**src/rtl/spi_slave_rx_tx_pkg.sv**
```systemverilog
// Shared types and constants for the SPI slave front end.
package spi_pkg;

  // Default RAM byte width; frames carry two command bits on top of it.
  localparam int DATA_W_DEF = 8;

  // Command field values carried in the top two bits of each frame.
  localparam logic [1:0] CMD_WR_ADDR = 2'b00;
  localparam logic [1:0] CMD_WR_DATA = 2'b01;
  localparam logic [1:0] CMD_RD_ADDR = 2'b10;
  localparam logic [1:0] CMD_RD_DATA = 2'b11;

  typedef enum logic [2:0] {
    IDLE      = 3'd0,
    CHK_CMD   = 3'd1,
    WRITE     = 3'd2,
    READ_ADD  = 3'd3,
    READ_DATA = 3'd4
  } state_e;

  // True for the states in which MOSI bits are shifted into the frame.
  function automatic logic is_shift_state(input state_e s);
    return (s == WRITE) || (s == READ_ADD) || (s == READ_DATA);
  endfunction

endpackage

```
**src/rtl/spi_slave_rx_tx_serializer.sv**
```systemverilog
// MISO byte serializer: loads a RAM read byte and shifts it out MSB first,
// one bit per clock, then returns MISO to 0. An abort drops the byte at once.
module spi_tx_serializer
  import spi_pkg::*;
#(
  parameter int DATA_W = DATA_W_DEF
) (
  input  logic              clk,
  input  logic              rst_n,
  input  logic              abort,
  input  logic              load,
  input  logic [DATA_W-1:0] din,
  output logic              miso,
  output logic              busy,
  output logic              last
);

  localparam int CNT_W = (DATA_W > 2) ? $clog2(DATA_W) : 1;
  localparam logic [CNT_W-1:0] CNT_START = CNT_W'(DATA_W - 1);

  logic [CNT_W-1:0]  bits_left;
  logic [DATA_W-1:0] sreg;

  // Final bit is on MISO; the next edge ends the byte.
  assign last = busy && (bits_left == '0);

  // Control: MISO register, busy flag and remaining-bit counter.
  always_ff @(posedge clk) begin
    if (!rst_n) begin
      miso      <= 1'b0;
      busy      <= 1'b0;
      bits_left <= '0;
    end else if (abort) begin
      miso      <= 1'b0;
      busy      <= 1'b0;
      bits_left <= '0;
    end else if (load) begin
      miso      <= din[DATA_W-1];
      busy      <= 1'b1;
      bits_left <= CNT_START;
    end else if (busy) begin
      if (bits_left != '0) begin
        miso      <= sreg[DATA_W-1];
        bits_left <= bits_left - 1'b1;
      end else begin
        miso <= 1'b0;
        busy <= 1'b0;
      end
    end
  end

  // Data: pending bits, pre-shifted so the next bit to send sits at the MSB.
  always_ff @(posedge clk) begin
    if (load) begin
      sreg <= {din[DATA_W-2:0], 1'b0};
    end else if (busy && (bits_left != '0)) begin
      sreg <= {sreg[DATA_W-2:0], 1'b0};
    end
  end

endmodule

```
**src/rtl/spi_slave_rx_tx.sv**
```systemverilog
// SPI slave front end for the single-port RAM: deserialises MOSI frames onto
// rx_data/rx_valid and serialises the RAM read byte back out on MISO.
// Optional macro SPI_FRAME_ERR_EN adds a frame_err pulse on aborted transfers.
module spi_slave_rx_tx
  import spi_pkg::*;
#(
  parameter int DATA_W = DATA_W_DEF
) (
  input  logic              clk,
  input  logic              rst_n,
  input  logic              SS_n,
  input  logic              MOSI,
  output logic              MISO,
  output logic [DATA_W+1:0] rx_data,
  output logic              rx_valid,
`ifdef SPI_FRAME_ERR_EN
  output logic              frame_err,
`endif
  input  logic [DATA_W-1:0] tx_data,
  input  logic              tx_valid
);

  localparam int FRAME_W = DATA_W + 2;
  localparam int CNT_W   = $clog2(FRAME_W + 1);
  localparam logic [CNT_W-1:0] CNT_FULL = CNT_W'(FRAME_W);
  localparam logic [CNT_W-1:0] CNT_LAST = CNT_W'(FRAME_W - 1);

  state_e state, state_nxt;

  logic [CNT_W-1:0]   bit_cnt;
  logic [FRAME_W-1:0] shreg;
  logic [FRAME_W-1:0] frame_nxt;
  logic               rd_addr_seen;
  logic               shifting;
  logic               sample;
  logic               last_bit;
  logic               frame_done;
  logic               ser_load;
  logic               ser_busy;
  logic               ser_last;

  assign shifting   = is_shift_state(state);
  // SS_n high on an edge is an abort, so it blocks the sample on that edge.
  assign sample     = shifting && !SS_n && (bit_cnt != CNT_FULL);
  assign last_bit   = sample && (bit_cnt == CNT_LAST);
  assign frame_nxt  = {shreg[FRAME_W-2:0], MOSI};
  assign frame_done = (bit_cnt == CNT_FULL);
  // A read byte is only accepted once the read-data frame has been delivered.
  assign ser_load   = (state == READ_DATA) && frame_done && !SS_n &&
                      tx_valid && !ser_busy;

  // State register.
  always_ff @(posedge clk) begin
    if (!rst_n) begin
      state <= IDLE;
    end else begin
      state <= state_nxt;
    end
  end

  // Next-state logic; SS_n high returns to IDLE ahead of everything else.
  always_comb begin
    state_nxt = state;
    if (SS_n) begin
      state_nxt = IDLE;
    end else begin
      case (state)
        IDLE:    state_nxt = CHK_CMD;
        CHK_CMD: begin
          if (!MOSI) begin
            state_nxt = WRITE;
          end else if (rd_addr_seen) begin
            state_nxt = READ_DATA;
          end else begin
            state_nxt = READ_ADD;
          end
        end
        default: state_nxt = state;
      endcase
    end
  end

  // Frame control: saturating bit counter, frame delivery and read tracking.
  always_ff @(posedge clk) begin
    if (!rst_n) begin
      bit_cnt      <= '0;
      rx_data      <= '0;
      rx_valid     <= 1'b0;
      rd_addr_seen <= 1'b0;
    end else begin
      rx_valid <= last_bit;
      if (SS_n || !shifting) begin
        bit_cnt <= '0;
      end else if (sample) begin
        bit_cnt <= bit_cnt + 1'b1;
      end
      if (last_bit) begin
        rx_data <= frame_nxt;
      end
      if (last_bit && (state == READ_ADD)) begin
        rd_addr_seen <= 1'b1;
      end else if (ser_last && !SS_n) begin
        rd_addr_seen <= 1'b0;
      end
    end
  end

  // Frame assembly shift register, MSB first.
  always_ff @(posedge clk) begin
    if (sample) begin
      shreg <= frame_nxt;
    end
  end

  spi_tx_serializer #(
    .DATA_W (DATA_W)
  ) u_tx_ser (
    .clk   (clk),
    .rst_n (rst_n),
    .abort (SS_n),
    .load  (ser_load),
    .din   (tx_data),
    .miso  (MISO),
    .busy  (ser_busy),
    .last  (ser_last)
  );

`ifdef SPI_FRAME_ERR_EN
  // Abort flag: SS_n rose mid-frame or while a MISO byte was still going out.
  always_ff @(posedge clk) begin
    if (!rst_n) begin
      frame_err <= 1'b0;
    end else begin
      frame_err <= SS_n &&
                   ((shifting && (bit_cnt != '0) && !frame_done) ||
                    (ser_busy && !ser_last));
    end
  end
`endif

endmodule

```
**config.mk**
```make
export PLATFORM = asap7
export DESIGN_NAME = spi_slave_rx_tx
export DESIGN_NICKNAME = d
export VERILOG_FILES = /design/src/rtl/spi_slave_rx_tx_pkg.sv /design/src/rtl/spi_slave_rx_tx_serializer.sv /design/src/rtl/spi_slave_rx_tx.sv
export SDC_FILE = /design/constraint.sdc
export NUM_CORES = 1
export LEC_CHECK = 0
export BUFFER_PORTS_ARGS = -buffer_cell BUFx2_ASAP7_75t_R
export CORE_MARGIN = 2
export CORE_UTILIZATION = 34
export CORNER = BC
export CTS_CLUSTER_DIAMETER = 50
export DETAILED_ROUTE_END_ITERATION = 6
export GPL_TIMING_DRIVEN = 0
export SLEW_MARGIN = 20
export SYNTH_ARGS = -nofsm -noshare
export SYNTH_HDL_FRONTEND = slang
export SYNTH_SLANG_ARGS = --single-unit
```
**constraint.sdc**
```tcl
# times in ps, capacitances in fF
create_clock -name clk -period 450 [get_ports clk]
set_input_delay 45 -clock clk [delete_from_list [all_inputs] [get_ports clk]]
set_output_delay 45 -clock clk [all_outputs]
set_load 10 [all_outputs]
```
==> summary.txt, run 1 <==
Yosys
  • YS warnings: 1
  • Mapped Area: 27.86 µm²
  • Ys flop type: DFFHQNx1
  • Yosys cell types: 33
  • Cell count after synthesis: 198
  • Share of flip-flops with an asynchronous set or reset: 0%
  • Yosys reg bits: 40
  • Post-synth net total: 211
  • Synth top area share: 41.86%
  • Post-synthesis sequential area ratio: 41.86%
  • Synth top area cells: DFFHQNx1 (42%), AO211x2 (7.5%), AOI221x1 (7.3%), OA21x2 (6.6%), INVx1 (6.0%)
  • Leading area contributor after synthesis: DFFHQNx1
  • Post-synthesis average cell area: 0.1407 µm²

Placed design
  • GPL Wtd Cong: 0.5223
  • Hpwl dp: 338.2 µm
  • Area after DPL: 31.48 µm²
  • Placed cell count: 286
  • # port buffers: 24

Routing
  • DR pass1 iterations: 4
  • Via count: 1,737
  • Drt wl/cell: 1.568 µm
  • ANT nets after route: 0
  • Vias/cell: 5.908
  • DR WL M3: 193 µm
  • Routed WL: 461 µm
  • Iter 0 DRT Violations: 50
  • Drt drc: 0
  • DR WL M4: 48 µm
  • DRT M2 WL: 203 µm

Global routing
  • Gr usage total: 3.497%
  • Vias in the first global route: 1,631
  • First-pass GRT wire length: 769 µm
  • Grt total ovfl: 0
  • Largest net degree at the start of global routing: 14

Min path
  • WHS Path Cells: 2
  • Worst hold path endpoint: u_tx_ser.sreg[1]
  • Hold Crit Class: in -> reg
  • HP Start: tx_data[0]

STA
  • Worst rel slew slack: 85.15%
  • Setup TNS Final: 0 ps
  • Final critical-path share of the clock period: 39.32%
  • Final Hold Fails: 0
  • Tmin final: 176.9 ps
  • Max Fclk: 5651 MHz
  • Final slew viol count: 0
  • Setup violations, final: 0
  • RSZ-0062 raised after global routing: no
  • Worst-margin pin slew: 47.52 ps
  • Clock Skew: 4.206 ps

Critical path
  • Reg2reg setup slack: 273 ps
  • Worst R2R End: shreg[7]
  • Critical path capture point type: flip-flop
  • Worst Path Max Fanout: 10
  • R2R cell count: 5
  • Data arrival, critical path: 209 ps
  • Worst Setup Path Type: reg -> reg
  • Startpoint Class: flip-flop
  • Critical R2R Launch: state[1]
  • Worst EP required: 482 ps

Finish
  • Commonest non-fill, non-tap cell in the layout: DFFHQNx1
  • Layout Cells excl Fill: 294
  • Most frequent cells in the layout: DFFHQNx1 (40), INVx1 (38), BUFx2 (31)
  • Fraction of layout cells with a size suffix above 1: 42.61%
  • P&R area growth vs syn: 16.96%
  • # diodes: 0
  • Nets: 242
  • Fillers: 382
  • Finished layout cell area: 32.59 µm²

Clock tree
  • Htree depth: 2
  • CTS tree: done
  • Clock latency on the worst-skew pair: 41 ps
  • CTS Buffer Depth: 2
  • # Post-CTS Setup Buffers: 0
  • Cts bufs inserted: 5
  • Clock tree root driver cell: BUFx2
  • # clock sinks: 40
  • Worst-path clk slew: 29 ps
  • Hold_buf cts: 0
  • Post_cts resized: 0

Power and ir drop
  • Sw power: 68.87 µW
  • Peak supply drop: 3.269 mV
  • Lkg Pwr: 0.01915 µW
  • Switching share of power: 23.29%
  • Clock power share: 37.1%
  • Internal power: 226.8 µW
  • Logic pwr share: 9.9%
  • Pwr Density: 9074 nW/µm²
  • Seq pwr share: 53.0%

Floorplanning
  • Die Y: 13.05 µm
  • I/O pins: 25
  • Core Box Area: 77.45 µm²
  • Row count: 32
  • Die width: 13.05 µm
  • Initial Util: 35.97%
  • Die ar.: 170.4 µm²

Job
  • Max Cap Viol: 0

Run status
  • Status: complete, no violations
-- cell type report --
type                    instances  area, µm²  share of cell area [%]
multi-input cells             107      13.34                   40.94
flip-flops and latches         40      11.66                   35.79
inverters                      42      1.895                   5.817
well taps                      64      1.866                   5.727
repair buffers                 24      1.750                   5.369
clock buffers                   7      1.035                   3.177
plain buffers                   9     0.9623                   2.953
clock inverters                 1    0.07290                  0.2237
-- power groups by stage --
stage                     Sequential [µW]  Combinational (µW)  Clock (µW)
after floorplan                       161                24.4           0
after global placement                162                29.3           0
after detailed placement              162                29.1           0
after CTS                             157                29.3         111
after global routing                  158                30.9         115
final                                 157                29.2         110
-- cells by family (layout without fill, tap and decap cells) --
family,Yosys count,count (layout),synth area share (%)
and+or+nand+nor,48,48,16.59
DFF,40,40,41.86
AOI/OAI and AO/OA,57,57,30.14
buffers and inverters,51,83,10.26
xor gates and xnor gates,2,2,1.151
-- worst max-delay path, cell delays in order (launching register included) --
cell      delay (ps)
DFFHQNx1          58
NAND2x2           11
OR3x2             31
BUFx6f            20
AOI21x1           25
OA21x2            23
-- routing by layer --
metal / track usage (%) / share of wire [%] / vias up
M2: 8.151 / 44 / 904
M1: - / - / 738
M3: 5.999 / 42 / 80
M7: 0 / 0 / -
M5: 1.116 / 3.7 / 0
M4: 1.942 / 10 / 15
M6: 0 / 0 / 0
-- flip-flops by register name, summed over array words and instances, names as in the netlist --
signal	count
rx_data	10
bit_cnt	4
u_tx_ser.miso	1
rd_addr_seen	1
state	3
shreg	9
u_tx_ser.busy	1
rx_valid	1
u_tx_ser.bits_left	3
u_tx_ser.sreg	7
-- Yosys cell counts (2+ instances only) --
library cell  number
AND2x2            11
INVx1             38
AO221x1            5
NAND2x2            2
BUFx6f             3
NAND2x1            6
AND4x1             4
OR4x1              2
INVx2              4
BUFx3              3
NOR2x1             8
OA21x2            18
DFFHQNx1          40
BUFx2              2
OR3x2              2
AND3x1             3
AO21x1             6
OR3x1              5
AOI221x1          10
AO211x2            9
OA211x2            5
-- how the worst max path moves through the flow --
| stage | from | end | slack (ps) |
|---|---|---|---|
| floorplan | state[1] | shreg[0] | 283 |
| global placement | SS_n | shreg[2] | 269 |
| detailed placement | SS_n | shreg[2] | 269 |
| CTS | state[1] | shreg[7] | 273 |
| global route | state[1] | shreg[7] | 267 |
| finish | state[1] | shreg[7] | 273 |
-- stage by stage --
| stage | worst slack [ps] | utilization, % | total power, µW | hold WS, ps |
|---|---|---|---|---|
| 2_1_floorplan | 283.2 | - | 185.6 | 40.67 |
| 3_3_place_gp | 268.9 | 40.64 | 191.1 | 42.30 |
| 3_5_place_dp | 268.8 | 40.64 | 191.2 | 41.74 |
| 4_1_cts | 273.1 | 42.07 | 297.3 | 14.26 |
| 5_1_grt | 266.9 | 42.07 | 303.5 | 12.62 |
| 6_report | 273.1 | 42.07 | 295.7 | 15.17 |
Power figures use the tool's default switching activity.
==> run 2, diff against run 1 <==
- ABC_AREA: unset -> 1
- clock period: 450 -> 185 ps (I/O delays scaled with it)
==> summary.txt, run 2 <==
Run status
  • Status: complete, no violations

Yosys
  • Cell count after synthesis: 239
  • Top-count cell post-synth: INVx1
  • Synth top area cells: DFFHQNx1 (38%), AOI21x1 (11%), NAND2x1 (10%), OAI21x1 (9.2%), NAND3x1 (6.9%)
  • Most common library cells after synthesis: INVx1 (43), DFFHQNx1 (40), NAND2x1 (36)
  • Post-synth net total: 252
  • Share of flip-flops with an asynchronous set or reset: 0%
  • Ys flop type: DFFHQNx1
  • Yosys cell types: 21
  • Mapped Area: 30.31 µm²
  • YS warnings: 1
  • Post-synthesis average cell area: 0.1268 µm²
  • Post-synthesis sequential area ratio: 38.48%
  • Leading area contributor after synthesis: DFFHQNx1
  • Yosys reg bits: 40
  • Synth top area share: 38.48%

Routing
  • DR pass1 iterations: 2
  • DRT M2 WL: 197 µm
  • Via count: 1,859
  • ANT nets after route: 0
  • Iter 0 DRT Violations: 36
  • Routed WL: 451 µm
  • DR WL M3: 208 µm
  • Drt drc: 0
  • Vias/cell: 5.237
  • Top Layer Used: M5
  • Drt wl/cell: 1.270 µm
  • DR WL M4: 25 µm

Finish
  • Nets: 299
  • Most frequent cells in the layout: BUFx2 (46), INVx1 (43), DFFHQNx1 (40)
  • Most flop-heavy register: rx_data
  • P&R area growth vs syn: 19.86%
  • Commonest non-fill, non-tap cell in the layout: BUFx2
  • Biggest regs: rx_data: 10 flops, shreg: 9 flops, u_tx_ser.sreg: 7 flops
  • Layout Utilization: 42.37%
  • Fraction of layout cells with a size suffix above 1: 25.44%
  • Largest register FFs: 10
  • # diodes: 0

Placed design
  • GPL Wtd Cong: 0.5371
  • Post-place setup slack: 1.494 ps
  • # port buffers: 24
  • Hpwl dp: 360.8 µm

Global routing
  • Gr usage total: 3.346%
  • Grt total ovfl: 0
  • Largest net degree at the start of global routing: 13
  • First-pass GRT wire length: 795 µm
  • Vias in the first global route: 1,777

Job
  • Max Cap Viol: 0

Clock tree
  • Clock tree root driver cell: BUFx2
  • Htree depth: 2
  • # clock sinks: 40
  • CTS Buffer Depth: 2
  • Clock latency on the worst-skew pair: 41 ps
  • Worst-path clk slew: 30 ps
  • CTS tree: done
  • Cts bufs inserted: 5

Power and ir drop
  • Lkg Pwr: 0.02241 µW
  • Pwr Density: 19,160 nW/µm²
  • Peak supply drop: 4.973 mV

Floorplanning
  • Initial Util: 35.35%
  • I/O pins: 25
  • Die ar.: 180.7 µm²
  • Die Y: 13.44 µm
  • Core Box Area: 85.76 µm²
  • Row count: 34
  • Die width: 13.44 µm

Min path
  • Hold Crit Class: in -> reg
  • HP Start: tx_data[1]

Critical path
  • Worst setup path start: state[2]
  • Data arrival, critical path: 203 ps
  • Critical path capture point type: flip-flop
  • Worst Path Max Fanout: 10
  • Worst Setup Path Type: reg -> reg
  • Worst EP required: 214 ps
  • Critical-path top delay cell: DFFHQNx1
  • Most used cell, CP: AOI21x1
  • Critical R2R Launch: state[2]
  • Slowest stage delay, CP: 57 ps
  • Startpoint Class: flip-flop
  • Crit path cell chain: AOI21x1 -> INVx2 -> NAND2x2 -> BUFx2 -> OAI21x1 -> AOI21x1

STA
  • Final critical-path share of the clock period: 93.89%
  • Final slew viol count: 0
  • Max Fclk: 5757 MHz
  • Tmin final: 173.7 ps
  • Worst-margin pin slew: 78.15 ps
  • Final Hold Fails: 0
  • Worst rel slew slack: 75.58%
  • Setup violations, final: 0
  • Final WS setup: 11.30 ps
  • RSZ-0062 raised after global routing: no
  • Setup TNS Final: 0 ps
  • Clock Skew: 5.142 ps
-- run 2: changes by cell type in the layout (fill, tap and decap cells not counted), sizes merged, moves of 7 or more --
cell,delta
NAND2,+31
OR3,-7
OA21,-15
NAND3,+13
NOR2,+12
OAI21,+23
AND2,-8
AOI221,-10
AOI21,+28
AO211,-9
BUF,+16
-- run 2: power breakdown --
group          switching [µW]  total [µW]  internal [µW]  leakage [µW]
clock network             112         234            123      0.000761
logic                    50.0        79.3           29.4        0.0153
registers                17.7         382            365       0.00638
total                     179         696            517        0.0224
-- run 2: worst paths after layout --
check | to | cells past startpoint | slack (ps)
max | rx_data[8] | 6 | 11
min | u_tx_ser.sreg[2] | 4 | 1
max reg2reg | rx_data[8] | 6 | 11
min reg2reg | shreg[1] | 1 | 35
-- run 2: critical path, delay by kind of cell, from the launching register on --
family	cells	cell delay, ps
DFF	1	57
and+or+nand+nor	1	17
AOI/OAI and AO/OA	3	39
buffers and inverters	2	46
-- run 2: area by class of cell --
cell class                 instances  area (µm²)
clock buffer                       8      0.9477
timing repair buffer              40       3.091
inverter                          47       2.143
fill                             465       49.43
sequential                        40       11.66
tap                               68       1.983
multi-input combinational        144       15.82
buffer                             8      0.6853
-- run 2: what timing repair did --
item	4_1_cts	5_1_grt
setup buffers	2	2
hold buffers	9	3
resized for setup	0	0
setup endpoints to repair	1	6
hold endpoints to repair	9	3
pin swaps	0	1
-- run 2: through the flow --
stage	hold WS, ps	instances	cell area, µm²	total power [µW]
global route	0.04666	355	36.33	717.7
CTS	0.02136	350	35.88	699.5
detailed placement	33.72	331	34.04	470.0
floorplan	20.55	239	30.31	455.6
finish	1.023	355	36.33	696.0
global placement	33.56	331	34.04	469.4
-- run 2: cells by family (layout without fill, tap and decap cells) --
logic type      Yosys count  count (layout)  share of synthesized area [%]
simple gates             81              81                          27.75
compound gates           60              60                          22.85
buf+inv                  55             103                          9.331
flops                    40              40                          38.48
xor+xnor                  3               3                          1.587
-- run 2: metal layers --
layer  vias up  GRT usage, %
M3          44         6.295
M6           0             0
M2         960         7.482
M5           0         1.169
M1         835             -
M7           -             0
M4          20         1.383
==> run 3, diff against run 2 <==
- ABC_AREA: 1 -> 0
==> summary.txt, run 3 (synthesized netlist as in run 1, its figures left out) <==
Power and ir drop
  • Switching share of power: 23.20%
  • Internal power: 554.7 µW
  • Logic pwr share: 10.4%
  • Lkg Pwr: 0.01954 µW
  • Pwr Density: 21,730 nW/µm²
  • Sw power: 167.6 µW
  • Peak supply drop: 7.936 mV
  • Final Power: 722.3 µW
  • Seq pwr share: 52.7%
  • Clock power share: 36.9%

Clock tree
  • Clock tree root driver cell: BUFx2
  • Cts bufs inserted: 5
  • Post_cts resized: 0
  • # clock sinks: 40
  • Worst-path clk slew: 31 ps
  • CTS Buffer Depth: 2
  • Clock latency on the worst-skew pair: 41 ps
  • CTS tree: done
  • # Post-CTS Setup Buffers: 0
  • Htree depth: 2

Placed design
  • GPL Wtd Cong: 0.5223
  • # port buffers: 24
  • Area after DPL: 31.48 µm²
  • Hpwl dp: 338.2 µm

Routing
  • Drt drc: 0
  • Iter 0 DRT Violations: 53
  • Drt wl/cell: 1.525 µm
  • Via count: 1,766
  • Vias/cell: 5.828
  • Routed WL: 462 µm
  • DR pass1 iterations: 2
  • ANT nets after route: 0

Min path
  • Hold Crit Class: in -> reg

Finish
  • P&R area growth vs syn: 19.31%
  • Nets: 251
  • Largest register FFs: 10
  • Multi-input gate area: 13.34 µm²
  • # diodes: 0
  • Fillers: 384
  • Biggest regs: rx_data: 10 flops, shreg: 9 flops, u_tx_ser.sreg: 7 flops
  • Seq. cell area: 11.66 µm²
  • Most frequent cells in the layout: BUFx2 (40), DFFHQNx1 (40), INVx1 (38)
  • Fraction of layout cells with a size suffix above 1: 44.77%
  • Most flop-heavy register: rx_data
  • Finished layout cell area: 33.24 µm²

Global routing
  • Grt total ovfl: 0
  • Largest net degree at the start of global routing: 14
  • Gr usage total: 3.501%
  • First-pass GRT wire length: 776 µm
  • Vias in the first global route: 1,668

STA
  • Setup violations, final: 0
  • Max Fclk: 5642 MHz
  • RSZ-0062 raised after global routing: no
  • Final critical-path share of the clock period: 95.80%
  • Worst-margin pin slew: 47.54 ps
  • Clock Skew: 4.306 ps
  • Worst rel slew slack: 85.15%
  • Final slew viol count: 0
  • Tmin final: 177.2 ps
  • Setup TNS Final: 0 ps
  • Final Hold Fails: 0

Floorplanning
  • Die Y: 13.05 µm
  • Row count: 32
  • I/O pins: 25
  • Core Box Area: 77.45 µm²
  • Die ar.: 170.4 µm²
  • Die width: 13.05 µm
  • Initial Util: 35.97%

Critical path
  • Critical path capture point type: flip-flop
  • Worst Setup Path Type: reg -> reg
  • Data arrival, critical path: 209 ps
  • Startpoint Class: flip-flop
  • Worst EP required: 217 ps
  • Worst Path Max Fanout: 10

Run status
  • Status: complete, no violations

Job
  • Max Cap Viol: 0
run 3: changes by cell type in the layout (fill, tap and decap cells not counted), sizes merged, moves of 7 or more:
cell    change
NAND2      -31
OAI21      -23
OA21       +15
OR3         +7
BUF         -7
AOI21      -28
AOI221     +10
AND2        +8
AO211       +9
NAND3      -13
NOR2       -12
run 3: through the flow:
step	util, %	setup WS (ps)	hold WS [ps]	cells
floorplan	-	18.25	17.96	198
global placement	40.64	7.609	34.23	286
CTS	42.92	8.139	1.226	303
detailed placement	40.64	7.178	34.09	286
finish	42.92	7.770	2.313	303
global route	42.92	2.022	1.733	303
run 3: metal layers:
metal  up-vias  track usage (%)  wire (µm)
M1         756                -          -
M2         930            8.130        210
M3          63            6.251        198
M4          17            1.752         39
M5           0            1.019         14
M6           0                0          0
M7           -                0          0
run 3: area by class of cell:
| cell class | count | area share (%) |
|---|---|---|
| repair buffers | 33 | 7.237 |
| multi-input cells | 107 | 40.13 |
| plain buffers | 9 | 2.895 |
| inverters | 42 | 5.702 |
| flip-flops and latches | 40 | 35.09 |
| clock buffers | 7 | 3.114 |
| clock inverters | 1 | 0.2193 |
| well taps | 64 | 5.614 |
run 3: critical path, stage by stage, from the launching register on:
cell and delay (ps):
DFFHQNx1 58, NAND2x2 11, OR3x2 31, BUFx6f 20
AOI21x1 25, OA21x2 23
run 3: worst paths after layout:
| kind | slack, ps | from | endpoint | cells past startpoint |
|---|---|---|---|---|
| max | 8 | state[1] | shreg[7] | 5 |
| min | 2 | MOSI | shreg[0] | 3 |
| max reg2reg | 8 | state[1] | shreg[7] | 5 |
| min reg2reg | 43 | rx_data[3] | rx_data[3] | 1 |
run 3: power by group through the flow:
stage	combinational [µW]	clock [µW]	sequential, µW
after floorplan	59.3	0	392
after global placement	71.2	0	394
after detailed placement	70.8	0	394
after CTS	75.4	271	381
after global routing	79.4	279	384
final	75.1	266	381
run 3: repair_timing:
action | CTS | global route
setup endpoints to repair | 0 | 0
hold buffers | 9 | 0
endpoints found under the hold margin | 13 | 0
